<file path="config.mk">
export PLATFORM = ihp-sg13g2
export DESIGN_NAME = javk_mem_arb_flat
export DESIGN_NICKNAME = d
export VERILOG_FILES = /design/src/rtl/javk_mem_arb_if.sv /design/src/rtl/javk_mem_arb.sv /design/src/flat_wrapper.sv
export SDC_FILE = /design/constraint.sdc
export NUM_CORES = 1
export LEC_CHECK = 0
export BUFFER_PORTS_ARGS = -buffer_cell sg13g2_buf_2
export CORE_MARGIN = 20
export CORE_UTILIZATION = 42
export CTS_CLUSTER_DIAMETER = 40
export DETAILED_ROUTE_END_ITERATION = 10
export PLACE_DENSITY = 0.72
export SKIP_LAST_GASP = 1
export SYNTH_ARGS = -nofsm -noshare
export SYNTH_HDL_FRONTEND = slang
export SYNTH_SLANG_ARGS = --single-unit
</file>
<file path="constraint.sdc">
create_clock -name clk -period 0.98 [get_ports clk]
set_clock_uncertainty 0.05 [all_clocks]
set_input_delay 0.049 -clock clk [delete_from_list [all_inputs] [get_ports clk]]
set_output_delay 0.049 -clock clk [all_outputs]
set_load 0.05 [all_outputs]
</file>
<file path="src/rtl/javk_mem_arb_if.sv">
// One requester port of the JAVK memory arbiter: request/write/address/data in,
// one-cycle ack and held read data out.
interface javk_mem_arb_if;
  logic        req;
  logic        we;
  logic [15:0] addr;
  logic [7:0]  wdata;
  logic        ack;
  logic [7:0]  rdata;

  modport master (output req, we, addr, wdata, input  ack, rdata);
  modport slave  (input  req, we, addr, wdata, output ack, rdata);
endinterface

</file>
<file path="src/rtl/javk_mem_arb.sv">
// Shares the external JAVK memory bus between the core port and a DMA/debug port:
// fixed CPU priority, starvation-bounded DMA, programmable wait states.
module javk_mem_arb #(
  parameter int WAIT_STATES  = 1,
  parameter int STARVE_LIMIT = 4
) (
  input  logic                 clk,
  input  logic                 rst,
  javk_mem_arb_if.slave        cpu,
  javk_mem_arb_if.slave        dma,
  output logic [15:0]          o_mem_addr,
  output logic [7:0]           o_mem_wdata,
  input  logic [7:0]           i_mem_rdata,
  output logic                 o_mem_rw,
  output logic                 o_grant_dma
);

  typedef enum logic [1:0] {S_IDLE, S_ACCESS, S_DONE} state_t;

  localparam logic [3:0] LP_WAIT   = 4'(WAIT_STATES);
  localparam logic [3:0] LP_STARVE = 4'(STARVE_LIMIT);

  state_t      r_state,     w_state_nxt;
  logic [3:0]  r_wait,      w_wait_nxt;
  logic [3:0]  r_starve,    w_starve_nxt;
  logic [15:0] r_mem_addr,  w_mem_addr_nxt;
  logic [7:0]  r_mem_wdata, w_mem_wdata_nxt;
  logic        r_mem_rw,    w_mem_rw_nxt;
  logic        r_grant_dma, w_grant_dma_nxt;
  logic        r_cpu_ack,   w_cpu_ack_nxt;
  logic        r_dma_ack,   w_dma_ack_nxt;
  logic [7:0]  r_cpu_rdata, w_cpu_rdata_nxt;
  logic [7:0]  r_dma_rdata, w_dma_rdata_nxt;
  logic        w_pick_dma;

  // NOTE: sequential state uses non-blocking assignments only, so every register
  // samples the values from before the edge regardless of statement order.
  always_ff @(posedge clk) begin
    if (rst) begin
      r_state     <= S_IDLE;
      r_wait      <= '0;
      r_starve    <= '0;
      r_mem_addr  <= '0;
      r_mem_wdata <= '0;
      r_mem_rw    <= 1'b0;
      r_grant_dma <= 1'b0;
      r_cpu_ack   <= 1'b0;
      r_dma_ack   <= 1'b0;
      r_cpu_rdata <= '0;
      r_dma_rdata <= '0;
    end else begin
      r_state     <= w_state_nxt;
      r_wait      <= w_wait_nxt;
      r_starve    <= w_starve_nxt;
      r_mem_addr  <= w_mem_addr_nxt;
      r_mem_wdata <= w_mem_wdata_nxt;
      r_mem_rw    <= w_mem_rw_nxt;
      r_grant_dma <= w_grant_dma_nxt;
      r_cpu_ack   <= w_cpu_ack_nxt;
      r_dma_ack   <= w_dma_ack_nxt;
      r_cpu_rdata <= w_cpu_rdata_nxt;
      r_dma_rdata <= w_dma_rdata_nxt;
    end
  end

  assign w_pick_dma = dma.req && (!cpu.req || (r_starve == LP_STARVE));

  always_comb begin
    // NOTE: every signal gets a default before the case so no path infers a latch;
    // acks default low, which makes them single-cycle pulses.
    w_state_nxt     = r_state;
    w_wait_nxt      = r_wait;
    w_starve_nxt    = r_starve;
    w_mem_addr_nxt  = r_mem_addr;
    w_mem_wdata_nxt = r_mem_wdata;
    w_mem_rw_nxt    = r_mem_rw;
    w_grant_dma_nxt = r_grant_dma;
    w_cpu_ack_nxt   = 1'b0;
    w_dma_ack_nxt   = 1'b0;
    w_cpu_rdata_nxt = r_cpu_rdata;
    w_dma_rdata_nxt = r_dma_rdata;

    unique case (r_state)
      S_IDLE: begin
        if (w_pick_dma) begin
          w_mem_addr_nxt  = dma.addr;
          w_mem_wdata_nxt = dma.wdata;
          w_mem_rw_nxt    = dma.we;
          w_grant_dma_nxt = 1'b1;
          w_wait_nxt      = LP_WAIT;
          w_starve_nxt    = '0;
          w_state_nxt     = S_ACCESS;
        end else if (cpu.req) begin
          w_mem_addr_nxt  = cpu.addr;
          w_mem_wdata_nxt = cpu.wdata;
          w_mem_rw_nxt    = cpu.we;
          w_grant_dma_nxt = 1'b0;
          w_wait_nxt      = LP_WAIT;
          w_state_nxt     = S_ACCESS;
          if (dma.req && (r_starve != LP_STARVE))
            w_starve_nxt = r_starve + 4'd1;
        end
        // A DMA port that is not asking has nothing to be starved of.
        if (!dma.req)
          w_starve_nxt = '0;
      end

      S_ACCESS: begin
        if (r_wait == 4'd0) begin
          w_mem_rw_nxt = 1'b0;
          w_state_nxt  = S_DONE;
          if (r_grant_dma) begin
            w_dma_ack_nxt = 1'b1;
            if (!r_mem_rw) w_dma_rdata_nxt = i_mem_rdata;
          end else begin
            w_cpu_ack_nxt = 1'b1;
            if (!r_mem_rw) w_cpu_rdata_nxt = i_mem_rdata;
          end
        end else begin
          w_wait_nxt = r_wait - 4'd1;
        end
      end

      S_DONE:  w_state_nxt = S_IDLE;

      default: w_state_nxt = S_IDLE;
    endcase
  end

  assign o_mem_addr  = r_mem_addr;
  assign o_mem_wdata = r_mem_wdata;
  assign o_mem_rw    = r_mem_rw;
  assign o_grant_dma = r_grant_dma;
  assign cpu.ack     = r_cpu_ack;
  assign cpu.rdata   = r_cpu_rdata;
  assign dma.ack     = r_dma_ack;
  assign dma.rdata   = r_dma_rdata;

endmodule

</file>
<file path="src/flat_wrapper.sv">
// flat-port wrapper written by rule: the top's interface ports become plain ports
module javk_mem_arb_flat 
#(
  parameter int WAIT_STATES  = 1,
  parameter int STARVE_LIMIT = 4
)
  (clk, rst, o_mem_addr, o_mem_wdata, i_mem_rdata, o_mem_rw, o_grant_dma, cpu_req, cpu_we, cpu_addr, cpu_wdata, cpu_ack, cpu_rdata, dma_req, dma_we, dma_addr, dma_wdata, dma_ack, dma_rdata);
  javk_mem_arb_if cpu_i ();
  javk_mem_arb_if dma_i ();
  input  logic clk;
  input  logic rst;
  output logic [15:0] o_mem_addr;
  output logic [7:0] o_mem_wdata;
  input  logic [7:0] i_mem_rdata;
  output logic o_mem_rw;
  output logic o_grant_dma;
  input wire logic [$bits(cpu_i.req)-1:0] cpu_req;
  input wire logic [$bits(cpu_i.we)-1:0] cpu_we;
  input wire logic [$bits(cpu_i.addr)-1:0] cpu_addr;
  input wire logic [$bits(cpu_i.wdata)-1:0] cpu_wdata;
  output wire logic [$bits(cpu_i.ack)-1:0] cpu_ack;
  output wire logic [$bits(cpu_i.rdata)-1:0] cpu_rdata;
  input wire logic [$bits(dma_i.req)-1:0] dma_req;
  input wire logic [$bits(dma_i.we)-1:0] dma_we;
  input wire logic [$bits(dma_i.addr)-1:0] dma_addr;
  input wire logic [$bits(dma_i.wdata)-1:0] dma_wdata;
  output wire logic [$bits(dma_i.ack)-1:0] dma_ack;
  output wire logic [$bits(dma_i.rdata)-1:0] dma_rdata;
  assign cpu_i.req = cpu_req;
  assign cpu_i.we = cpu_we;
  assign cpu_i.addr = cpu_addr;
  assign cpu_i.wdata = cpu_wdata;
  assign cpu_ack = cpu_i.ack;
  assign cpu_rdata = cpu_i.rdata;
  assign dma_i.req = dma_req;
  assign dma_i.we = dma_we;
  assign dma_i.addr = dma_addr;
  assign dma_i.wdata = dma_wdata;
  assign dma_ack = dma_i.ack;
  assign dma_rdata = dma_i.rdata;
  javk_mem_arb #(.WAIT_STATES(WAIT_STATES), .STARVE_LIMIT(STARVE_LIMIT)) u_core (.clk(clk), .rst(rst), .cpu(cpu_i), .dma(dma_i), .o_mem_addr(o_mem_addr), .o_mem_wdata(o_mem_wdata), .i_mem_rdata(i_mem_rdata), .o_mem_rw(o_mem_rw), .o_grant_dma(o_grant_dma));
endmodule
</file>
==> impl_metrics.env, run 1 <==
export IMPL_run_status="finished, violations left"
export IMPL_failed_checks="negative setup slack"
export IMPL_period_share_pct=107
export IMPL_start_kind="flip-flop"
export IMPL_chipWidth_um=147
export IMPL_finalNetCount=606
export IMPL_place_area_mm2=0.00649
export IMPL_num_vias=2852
export IMPL_drive_gt1_share_pct=33.3
export IMPL_grt_pass1_wl_um=19800
export IMPL_ys_flop_type="dfrbpq_1"
export IMPL_ios=106
export IMPL_htreeDepth=3
export IMPL_ys_seq_elements=54
export IMPL_finalHoldViolCount=0
export IMPL_start_util_pct=44.4
export IMPL_crit_fanout=6
export IMPL_power_density_mw_per_mm2=676
export IMPL_slowest_stage="dfrbpq_2"
export IMPL_drv_fanout=0
export IMPL_num_rows=27
export IMPL_cts_buffers=9
export IMPL_worstSetupPathType="reg2reg"
export IMPL_muxShareOfSynthArea_pct=3.76
export IMPL_dp_cells=462
export IMPL_instances_no_fill=549
export IMPL_dr_pass1_iters=4
export IMPL_core_area_mm2=0.0109
export IMPL_syn_area_per_cell_um2=17.4
export IMPL_cp_num_buf_inv=2
export IMPL_synthToLayoutAreaGrowth_pct=64.8
export IMPL_wl_per_cell_um=24.7
export IMPL_peakVddDrop_mv=9.55
export IMPL_cts_buffer_depth=2
export IMPL_relSlewSlack_pct=90.4
export IMPL_die_area_mm2=0.0217
export IMPL_die_h_um=147
export IMPL_num_antenna_cells=0
export IMPL_arrival_ns=1.08
export IMPL_drc=0
export IMPL_tightest_slew_ns=0.240
export IMPL_setup_violations=36
export IMPL_cts_tree="built"
export IMPL_fmax_mhz=953
export IMPL_fin_ws_ns=-0.0693
export IMPL_hold_path_class="in2reg"
export IMPL_wl_um=13500
export IMPL_grt_max_degree=9
export IMPL_gp_congestion=0.584
export IMPL_finalMaxSlewViolations=0
export IMPL_fin_area_mm2=0.00795
export IMPL_synth_area_leaders="dfrbpq_1, a221oi_1, inv_1"
export IMPL_synthSimpleGateAreaFrac_pct=13.5
export IMPL_viasPerCell=5.19
export IMPL_crit_chain="nor2_2, nor2b_2, buf_8, buf_1, o21ai_1, a221oi_1"
export IMPL_ys_seq_area_share_pct=54.8
export IMPL_period_needed_ns=1.05
export IMPL_yosysTopAreaCell="dfrbpq_1"
export IMPL_cts_sinks=54
export IMPL_overflow=0
export IMPL_r2r_slack_ns=-0.07
export IMPL_clk_pin_slew_ns=0.05
export IMPL_postSynthCellCount=278
export IMPL_power_w=0.00538
export IMPL_yosysTopAreaCellShare_pct=54.8
export IMPL_synthXorXnorAreaFrac_pct=0.902
export IMPL_synth_comb_area_leader="compound AO/OA/AOI/OAI gates"
export IMPL_grt_pass1_vias=2949
export IMPL_crit_path_end_kind="flip-flop"
export IMPL_detailed_place_hpwl_um=8960
export IMPL_p_leak_nw=257
export IMPL_cp_slowest_stage_delay_ns=0.20
export IMPL_synth_cell_type_count=35
export IMPL_crit_family="simple AND/OR/NAND/NOR gates"
export IMPL_maxCapViolations=0
export IMPL_rsz0062_at_grt="yes"
export IMPL_grt_total_usage_pct=8.13
export IMPL_clockRootBuffer="buf_4"
export IMPL_antenna_found_initial=0
export IMPL_port_buffers=105
export IMPL_taps=0
export IMPL_synth_compound_area_share_pct=16.2
export IMPL_first_iter_violations=245
export IMPL_ys_warn_count=1
export IMPL_required_ns=1.01
export IMPL_syn_cell_area_mm2=0.00483
export IMPL_ant_nets=0
export IMPL_clkLatencyLatePin_ns=0.23
-- worst reg2reg max path: stages (launching register included) --
cell and delay [ns]:
dfrbpq_2 0.20, nor2_2 0.09, nor2b_2 0.15, buf_8 0.10, buf_1 0.11, o21ai_1 0.07
a221oi_1 0.12
-- where the power goes --
group	switching, W	total, W	internal, W
clock network	0.000481	0.000883	0.000403
registers	0.0000681	0.00326	0.00319
logic	0.000655	0.00123	0.000580
-- placed cells by master, fill, tap and decap left out, drive strengths merged, types with 9 or more instances in the layout --
master and instances:
tiehi 54, and2 9, a221oi 26, nand2 22
buf 176, nor2 14, mux2 10, inv 53
a21oi 14, dfrbpq 54, dlygate4sd3 57, o21ai 26
-- state kept, by name (all words and copies together), names as in the netlist --
name	flops
u_core.cpu.ack	1
u_core.cpu.rdata	8
u_core.dma.ack	1
u_core.dma.rdata	8
u_core.o_grant_dma	1
u_core.o_mem_addr	16
u_core.o_mem_rw	1
u_core.o_mem_wdata	8
u_core.r_starve	4
u_core.r_state	2
u_core.r_wait	4
-- cells by family after synthesis --
group | Yosys count
xor+xnor | 3
simple gates | 73
buf+inv | 68
mux | 10
other cells | 1
compound gates | 69
flops | 54
-- worst paths after layout --
kind | from | to | cells after the start
max | u_core.r_state[0] | u_core.o_mem_addr[13] | 6
min | rst | u_core.o_mem_wdata[5] | 4
max reg2reg | u_core.r_state[0] | u_core.o_mem_addr[13] | 6
min reg2reg | u_core.o_grant_dma | u_core.cpu.ack | 1
-- repair_timing --
item,CTS,global route
hold buffers,57,0
endpoints found under the hold margin,33,0
setup buffers,7,8
setup endpoints to repair,40,46
pin swaps,5,31
gates resized for setup,6,36
-- final cells by class --
cell class	instances	area [um2]
clock inverters	2	10.9
fillers	464	2920
repair buffers	219	2670
tie cells	54	392
flip-flops and latches	54	2650
multi-input cells	155	1790
clock buffers	14	167
inverters	51	278
-- cells in the mapped netlist (2+ instances only) --
master,instances
nand2b_1,4
dfrbpq_1,54
nor4_1,2
and3_1,2
nand4_1,3
and2_1,9
nor2_1,11
buf_1,5
inv_1,51
nor2_2,3
o21ai_1,26
nor2b_1,4
nand3_1,4
buf_16,2
buf_2,8
nor3_1,2
a221oi_1,26
mux2_1,10
xor2_1,2
a21oi_1,13
a21o_1,2
nand2_1,22
-- stage by stage --
stage / hold slack (ns) / util [%] / worst slack, ns / TNS, ns
floorplan: 0.106 / - / -0.00106 / -0.0213
detailed placement: 0.174 / 59.7 / -0.0478 / -0.800
global placement: 0.174 / 59.7 / -0.0148 / -0.0541
CTS: 0.0461 / 70.5 / -0.0585 / -0.971
global route: 0.0445 / 73.1 / -0.106 / -3.03
finish: 0.0453 / 73.1 / -0.0693 / -1.13
-- routing by layer --
| metal | up-vias | track usage (%) | wire length (um) |
|---|---|---|---|
| Metal1 | 1466 | - | - |
| Metal2 | 1296 | 22.2 | 7740 |
| Metal3 | 88 | 11.4 | 5290 |
| Metal4 | 2 | 0.364 | 511 |
| Metal5 | - | 0 | 6 |
Power figures use the tool's default switching activity.
==> run 2: changes to the inputs <==
Settings changed: HOLD_SLACK_MARGIN set to 0.06, PLACE_DENSITY 0.72 to unset, PLACE_DENSITY_LB_ADDON set to 0.15.
==> run 2 against run 1 <==
Against the previous run: the flow still finishes with violations (negative setup slack); die area unchanged; critical path depth unchanged; clock power down 2%; sequential share of layout area up 0.73 points; sequential power about the same; cell count down 0.18%; worst hold slack better by 0.055 ns; largest cell class is now flip-flops and latches; highest routed layer is now Metal4.
==> impl_metrics.env, run 2 (same netlist as run 1, synthesis figures left out) <==
export IMPL_run_status="finished, violations left"
export IMPL_failed_checks="negative setup slack"
export IMPL_overflow=0
export IMPL_viasPerCell=5.07
export IMPL_required_ns=1.02
export IMPL_rsz0062_at_grt="yes"
export IMPL_finalNetCount=606
export IMPL_antenna_found_initial=0
export IMPL_grt_total_usage_pct=7.99
export IMPL_start_util_pct=44.4
export IMPL_num_antenna_cells=0
export IMPL_fillerInstances=482
export IMPL_power_density_mw_per_mm2=678
export IMPL_num_rows=27
export IMPL_fin_ws_ns=-0.0558
export IMPL_ios=106
export IMPL_dr_pass1_iters=5
export IMPL_clockRootBuffer="buf_4"
export IMPL_clkLatencyLatePin_ns=0.23
export IMPL_cts_buffers=9
export IMPL_crit_fanout=8
export IMPL_gp_congestion=0.577
export IMPL_grt_pass1_vias=2908
export IMPL_drv_fanout=0
export IMPL_wl_per_cell_um=23.4
export IMPL_fmax_mhz=965
export IMPL_hold_path_class="in2reg"
export IMPL_synthToLayoutAreaGrowth_pct=61.5
export IMPL_rr_worst_depth=6
export IMPL_arrival_ns=1.07
export IMPL_p_leak_nw=260
export IMPL_largest_reg_flops=16
export IMPL_chipWidth_um=147
export IMPL_maxCapViolations=0
export IMPL_multi_input_comb_area_mm2=0.00175
export IMPL_fin_hold_ws_ns=0.0998
export IMPL_grt_max_degree=9
export IMPL_crit_path_end_kind="flip-flop"
export IMPL_final_core_util_pct=71.7
export IMPL_grt_pass1_wl_um=19300
export IMPL_htreeDepth=3
export IMPL_hold_path_depth=4
export IMPL_ant_nets=0
export IMPL_setup_tns_ns=-0.914
export IMPL_port_buffers=105
export IMPL_core_area_mm2=0.0109
export IMPL_relSlewSlack_pct=89.2
export IMPL_start_kind="flip-flop"
export IMPL_worstSetupPathType="reg2reg"
export IMPL_layout_common_cells="buf_2, dlygate4sd3_1, tiehi, inv_1, dfrbpq_1"
export IMPL_cts_tree="built"
export IMPL_die_h_um=147
export IMPL_detailed_place_hpwl_um=8830
export IMPL_r2r_start="u_core.r_state[0]"
export IMPL_r2r_slack_ns=-0.06
export IMPL_cts_sinks=54
export IMPL_r2r_end="u_core.o_mem_addr[11]"
export IMPL_peakVddDrop_mv=6.26
export IMPL_period_share_pct=106
export IMPL_min_delay_start="cpu_we"
export IMPL_period_needed_ns=1.04
export IMPL_setup_violations=33
export IMPL_preCtsSetupSlack_ns=-0.0822
export IMPL_cts_buffer_depth=2
export IMPL_taps=0
export IMPL_num_vias=2779
export IMPL_drc=0
export IMPL_wl_um=12800
export IMPL_drive_gt1_share_pct=31.2
export IMPL_finalMaxSlewViolations=0
export IMPL_first_iter_violations=150
export IMPL_tightest_slew_ns=0.272
export IMPL_die_area_mm2=0.0217
export IMPL_register_area_mm2=0.00266
export IMPL_final_common_cell="buf_2"
export IMPL_finalHoldViolCount=0
export IMPL_clk_pin_slew_ns=0.05
export IMPL_min_to="u_core.o_mem_rw"
## run 2: layer usage
metal / vias up / GRT usage (%) / routed length (um)
Metal4: 0 / 0.128 / 494
Metal2: 1243 / 20.8 / 6870
Metal3: 75 / 12.1 / 5480
Metal5: - / 0 / 0
Metal1: 1461 / - / -
## run 2: cell type report
class | instances | share of cell area, %
clock buffers | 13 | 2.05
repair buffers | 219 | 32.7
inverters | 51 | 3.56
flip-flops and latches | 54 | 34.1
multi-input cells | 155 | 22.4
tie cells | 54 | 5.03
clock inverters | 2 | 0.140
## run 2: worst max path at each step
| stage | from | endpoint | slack, ns |
|---|---|---|---|
| after CTS | u_core.r_starve[0] | u_core.o_mem_addr[11] | -0.05 |
| after global routing | u_core.r_starve[1] | u_core.o_mem_addr[15] | -0.13 |
| after detailed placement | u_core.r_state[0] | u_core.o_mem_addr[11] | -0.08 |
| final | u_core.r_state[0] | u_core.o_mem_addr[11] | -0.06 |
| after floorplan | u_core.r_starve[0] | u_core.o_mem_addr[0] | -0.001 |
| after global placement | u_core.r_state[0] | u_core.o_mem_addr[10] | -0.04 |
## run 2: critical path, cell delays in order, from the launching register on
cell,delay [ns]
dfrbpq_2,0.20
nor2_2,0.10
nor2b_2,0.15
buf_8,0.10
buf_4,0.12
o21ai_1,0.07
a221oi_1,0.11
## run 2: timing repair
| action | in CTS | in global routing |
|---|---|---|
| endpoints found under the setup margin | 34 | 50 |
| pin swaps | 2 | 23 |
| hold buffers | 58 | 0 |
| setup buffers | 1 | 10 |
| gates resized for setup | 7 | 27 |
| endpoints found under the hold margin | 42 | 0 |
## run 2: report_power, final
part / internal [W] / switching [W]
Clock: 0.000391 / 0.000473
Combinational: 0.000533 / 0.000633
Sequential: 0.00319 / 0.0000637
## run 2: per-stage QoR
step	area, um2	instances	total power, W
2_1_floorplan	5220	331	0.00388
3_3_place_gp	6430	465	0.00423
3_5_place_dp	6430	465	0.00424
4_1_cts	7580	539	0.00526
5_1_grt	7790	548	0.00550
6_report	7790	548	0.00529
==> run 3: changes to the inputs <==
Settings changed: SKIP_CTS_REPAIR_TIMING set to 1.
==> run 3 against run 2 <==
Against the previous run: the run ends with negative hold slack, negative setup slack unresolved; count of clock-buffer cells in the layout unchanged; critical path depth did not move; maximum frequency is essentially flat; setup slack got worse by 0.00082 ns; non-clock buffer count is 1 higher; wire length decreased by 1.1%; critical endpoint unchanged; largest cell class unchanged; highest routed layer is now Metal5.
==> impl_metrics.env, run 3 (same netlist as run 1, synthesis figures left out) <==
export IMPL_cp_num_cells=6
export IMPL_p_int_w=0.00412
export IMPL_switchingPower_w=0.00117
export IMPL_fin_ws_ns=-0.0566
export IMPL_start_kind="flip-flop"
export IMPL_chipWidth_um=147
export IMPL_metal2_usage_pct=16.3
export IMPL_wl_um=12700
export IMPL_period_share_pct=106
export IMPL_gr_usage_metal4_pct=0
export IMPL_preCtsSetupSlack_ns=-0.0822
export IMPL_detailed_place_hpwl_um=8830
export IMPL_drv_fanout=0
export IMPL_fin_hold_ws_ns=-0.0446
export IMPL_taps=0
export IMPL_power_frac_comb_pct=22.1
export IMPL_crit_fanout=8
export IMPL_drc=0
export IMPL_r2r_start="u_core.r_starve[0]"
export IMPL_cpMostUsedCell="buf_8"
export IMPL_hold_path_depth=3
export IMPL_cp_num_buf_inv=2
export IMPL_busiest_layer="Metal2"
export IMPL_core_area_mm2=0.0109
export IMPL_sequentialPowerShare_pct=61.5
export IMPL_first_iter_violations=167
export IMPL_setup_tns_ns=-0.951
export IMPL_p_leak_nw=259
export IMPL_ios=106
export IMPL_arrival_ns=1.10
export IMPL_cts_tree="built"
export IMPL_overflow=0
export IMPL_grt_total_usage_pct=7.00
export IMPL_synthToLayoutAreaGrowth_pct=61.4
export IMPL_r2r_end="u_core.o_mem_addr[11]"
export IMPL_htreeDepth=3
export IMPL_clk_pin_slew_ns=0.05
export IMPL_failed_checks="negative hold slack, negative setup slack"
export IMPL_final_common_cell="buf_2"
export IMPL_power_density_mw_per_mm2=679
export IMPL_fmax_mhz=965
export IMPL_crit_family="simple AND/OR/NAND/NOR gates"
export IMPL_hold_path_class="in2reg"
export IMPL_rsz0062_at_grt="yes"
export IMPL_drive_gt1_share_pct=31.3
export IMPL_tightest_slew_ns=0.257
export IMPL_num_rows=27
export IMPL_finalHoldViolCount=1
export IMPL_gp_congestion=0.577
export IMPL_die_area_mm2=0.0217
export IMPL_slowest_stage="dfrbpq_2"
export IMPL_port_buffers=105
export IMPL_min_delay_start="cpu_addr[1]"
export IMPL_rr_worst_depth=6
export IMPL_grt_pass1_wl_um=17000
export IMPL_grt_max_degree=9
export IMPL_wl_metal4_um=458
export IMPL_clkLatencyLatePin_ns=0.23
export IMPL_start_util_pct=44.4
export IMPL_peakVddDrop_mv=6.27
export IMPL_finalNetCount=607
export IMPL_antenna_found_initial=0
export IMPL_r2r_slack_ns=-0.06
export IMPL_wl_metal3_um=5450
export IMPL_cts_sinks=54
export IMPL_dr_pass1_iters=4
export IMPL_clockRootBuffer="buf_4"
export IMPL_grt_pass1_vias=2706
export IMPL_period_needed_ns=1.04
export IMPL_largest_reg_flops=16
export IMPL_cts_buffer_depth=2
export IMPL_crit_path_end_kind="flip-flop"
export IMPL_viasPerCell=5.14
export IMPL_swShare_pct=22.1
export IMPL_min_to="u_core.o_mem_addr[1]"
export IMPL_power_frac_clock_pct=16.3
export IMPL_grt_util_metal3_pct=12.1
export IMPL_required_ns=1.04
export IMPL_finalMaxSlewViolations=0
export IMPL_ant_nets=0
export IMPL_cp_slowest_stage_delay_ns=0.19
export IMPL_cts_buffers=9
export IMPL_maxCapViolations=0
export IMPL_worstSetupPathType="reg2reg"
export IMPL_wl_metal2_um=6780
export IMPL_num_antenna_cells=0
export IMPL_wl_per_cell_um=23.1
export IMPL_crit_chain="or2_1, o21ai_1, and3_1, buf_8, buf_8, a221oi_1"
export IMPL_setup_violations=32
export IMPL_layout_common_cells="buf_2, dlygate4sd3_1, tiehi, inv_1, dfrbpq_1"
export IMPL_num_vias=2824
export IMPL_run_status="finished, violations left"
export IMPL_die_h_um=147
export IMPL_relSlewSlack_pct=89.7
-- run 3: cell count changes in the layout (fill, tap and decap cells not counted), sizes merged --
cell | previous run | this run
buf | 174 | 177
dlygate4sd3 | 58 | 56
-- run 3: worst max path at each step --
stage | slack, ns | startpoint | endpoint
5_1_grt | -0.13 | u_core.r_starve[1] | u_core.o_mem_addr[15]
6_report | -0.06 | u_core.r_starve[0] | u_core.o_mem_addr[11]
3_5_place_dp | -0.08 | u_core.r_state[0] | u_core.o_mem_addr[11]
3_3_place_gp | -0.04 | u_core.r_state[0] | u_core.o_mem_addr[10]
4_1_cts | -0.10 | u_core.r_state[0] | u_core.o_mem_addr[11]
2_1_floorplan | -0.001 | u_core.r_starve[0] | u_core.o_mem_addr[0]
-- run 3: layout make-up --
type | instances | area (um2)
Fill cell | 491 | 3090
Sequential cell | 54 | 2660
Timing Repair Buffer | 220 | 2540
Multi-Input combinational cell | 155 | 1750
Tie cell | 54 | 392
Inverter | 51 | 278
Clock buffer | 13 | 160
Clock inverter | 2 | 10.9
-- run 3: per-layer routing --
layer | vias up | part of all wire (%)
Metal5 | - | 0.079
Metal4 | 2 | 3.6
Metal3 | 83 | 43
Metal2 | 1276 | 53
Metal1 | 1463 | -
-- run 3: per-stage QoR --
stage | instance area [um2] | util, % | hold WS, ns | std cells | total power (W)
after floorplan | 5220 | - | 0.106 | 331 | 0.00388
after CTS | 6600 | 60.7 | -0.0809 | 480 | 0.00511
after detailed placement | 6430 | 59.2 | 0.175 | 465 | 0.00424
after global routing | 7790 | 71.6 | -0.0525 | 549 | 0.00551
after global placement | 6430 | 59.2 | 0.175 | 465 | 0.00423
final | 7790 | 71.6 | -0.0446 | 549 | 0.00529
-- run 3: worst register-to-register path, stage by stage (launching register included) --
cell and delay (ns):
dfrbpq_2 0.19, or2_1 0.12, o21ai_1 0.13, and3_1 0.16, buf_8 0.10, buf_8 0.08, a221oi_1 0.08
-- run 3: power by group through the flow --
stage               combinational [W]  sequential [W]  clock [W]
finish                        0.00117         0.00326   0.000864
global route                  0.00125         0.00326   0.000989
CTS                          0.000954         0.00325   0.000902
detailed placement           0.000949         0.00329          0
global placement             0.000940         0.00329          0
floorplan                    0.000340         0.00354          0
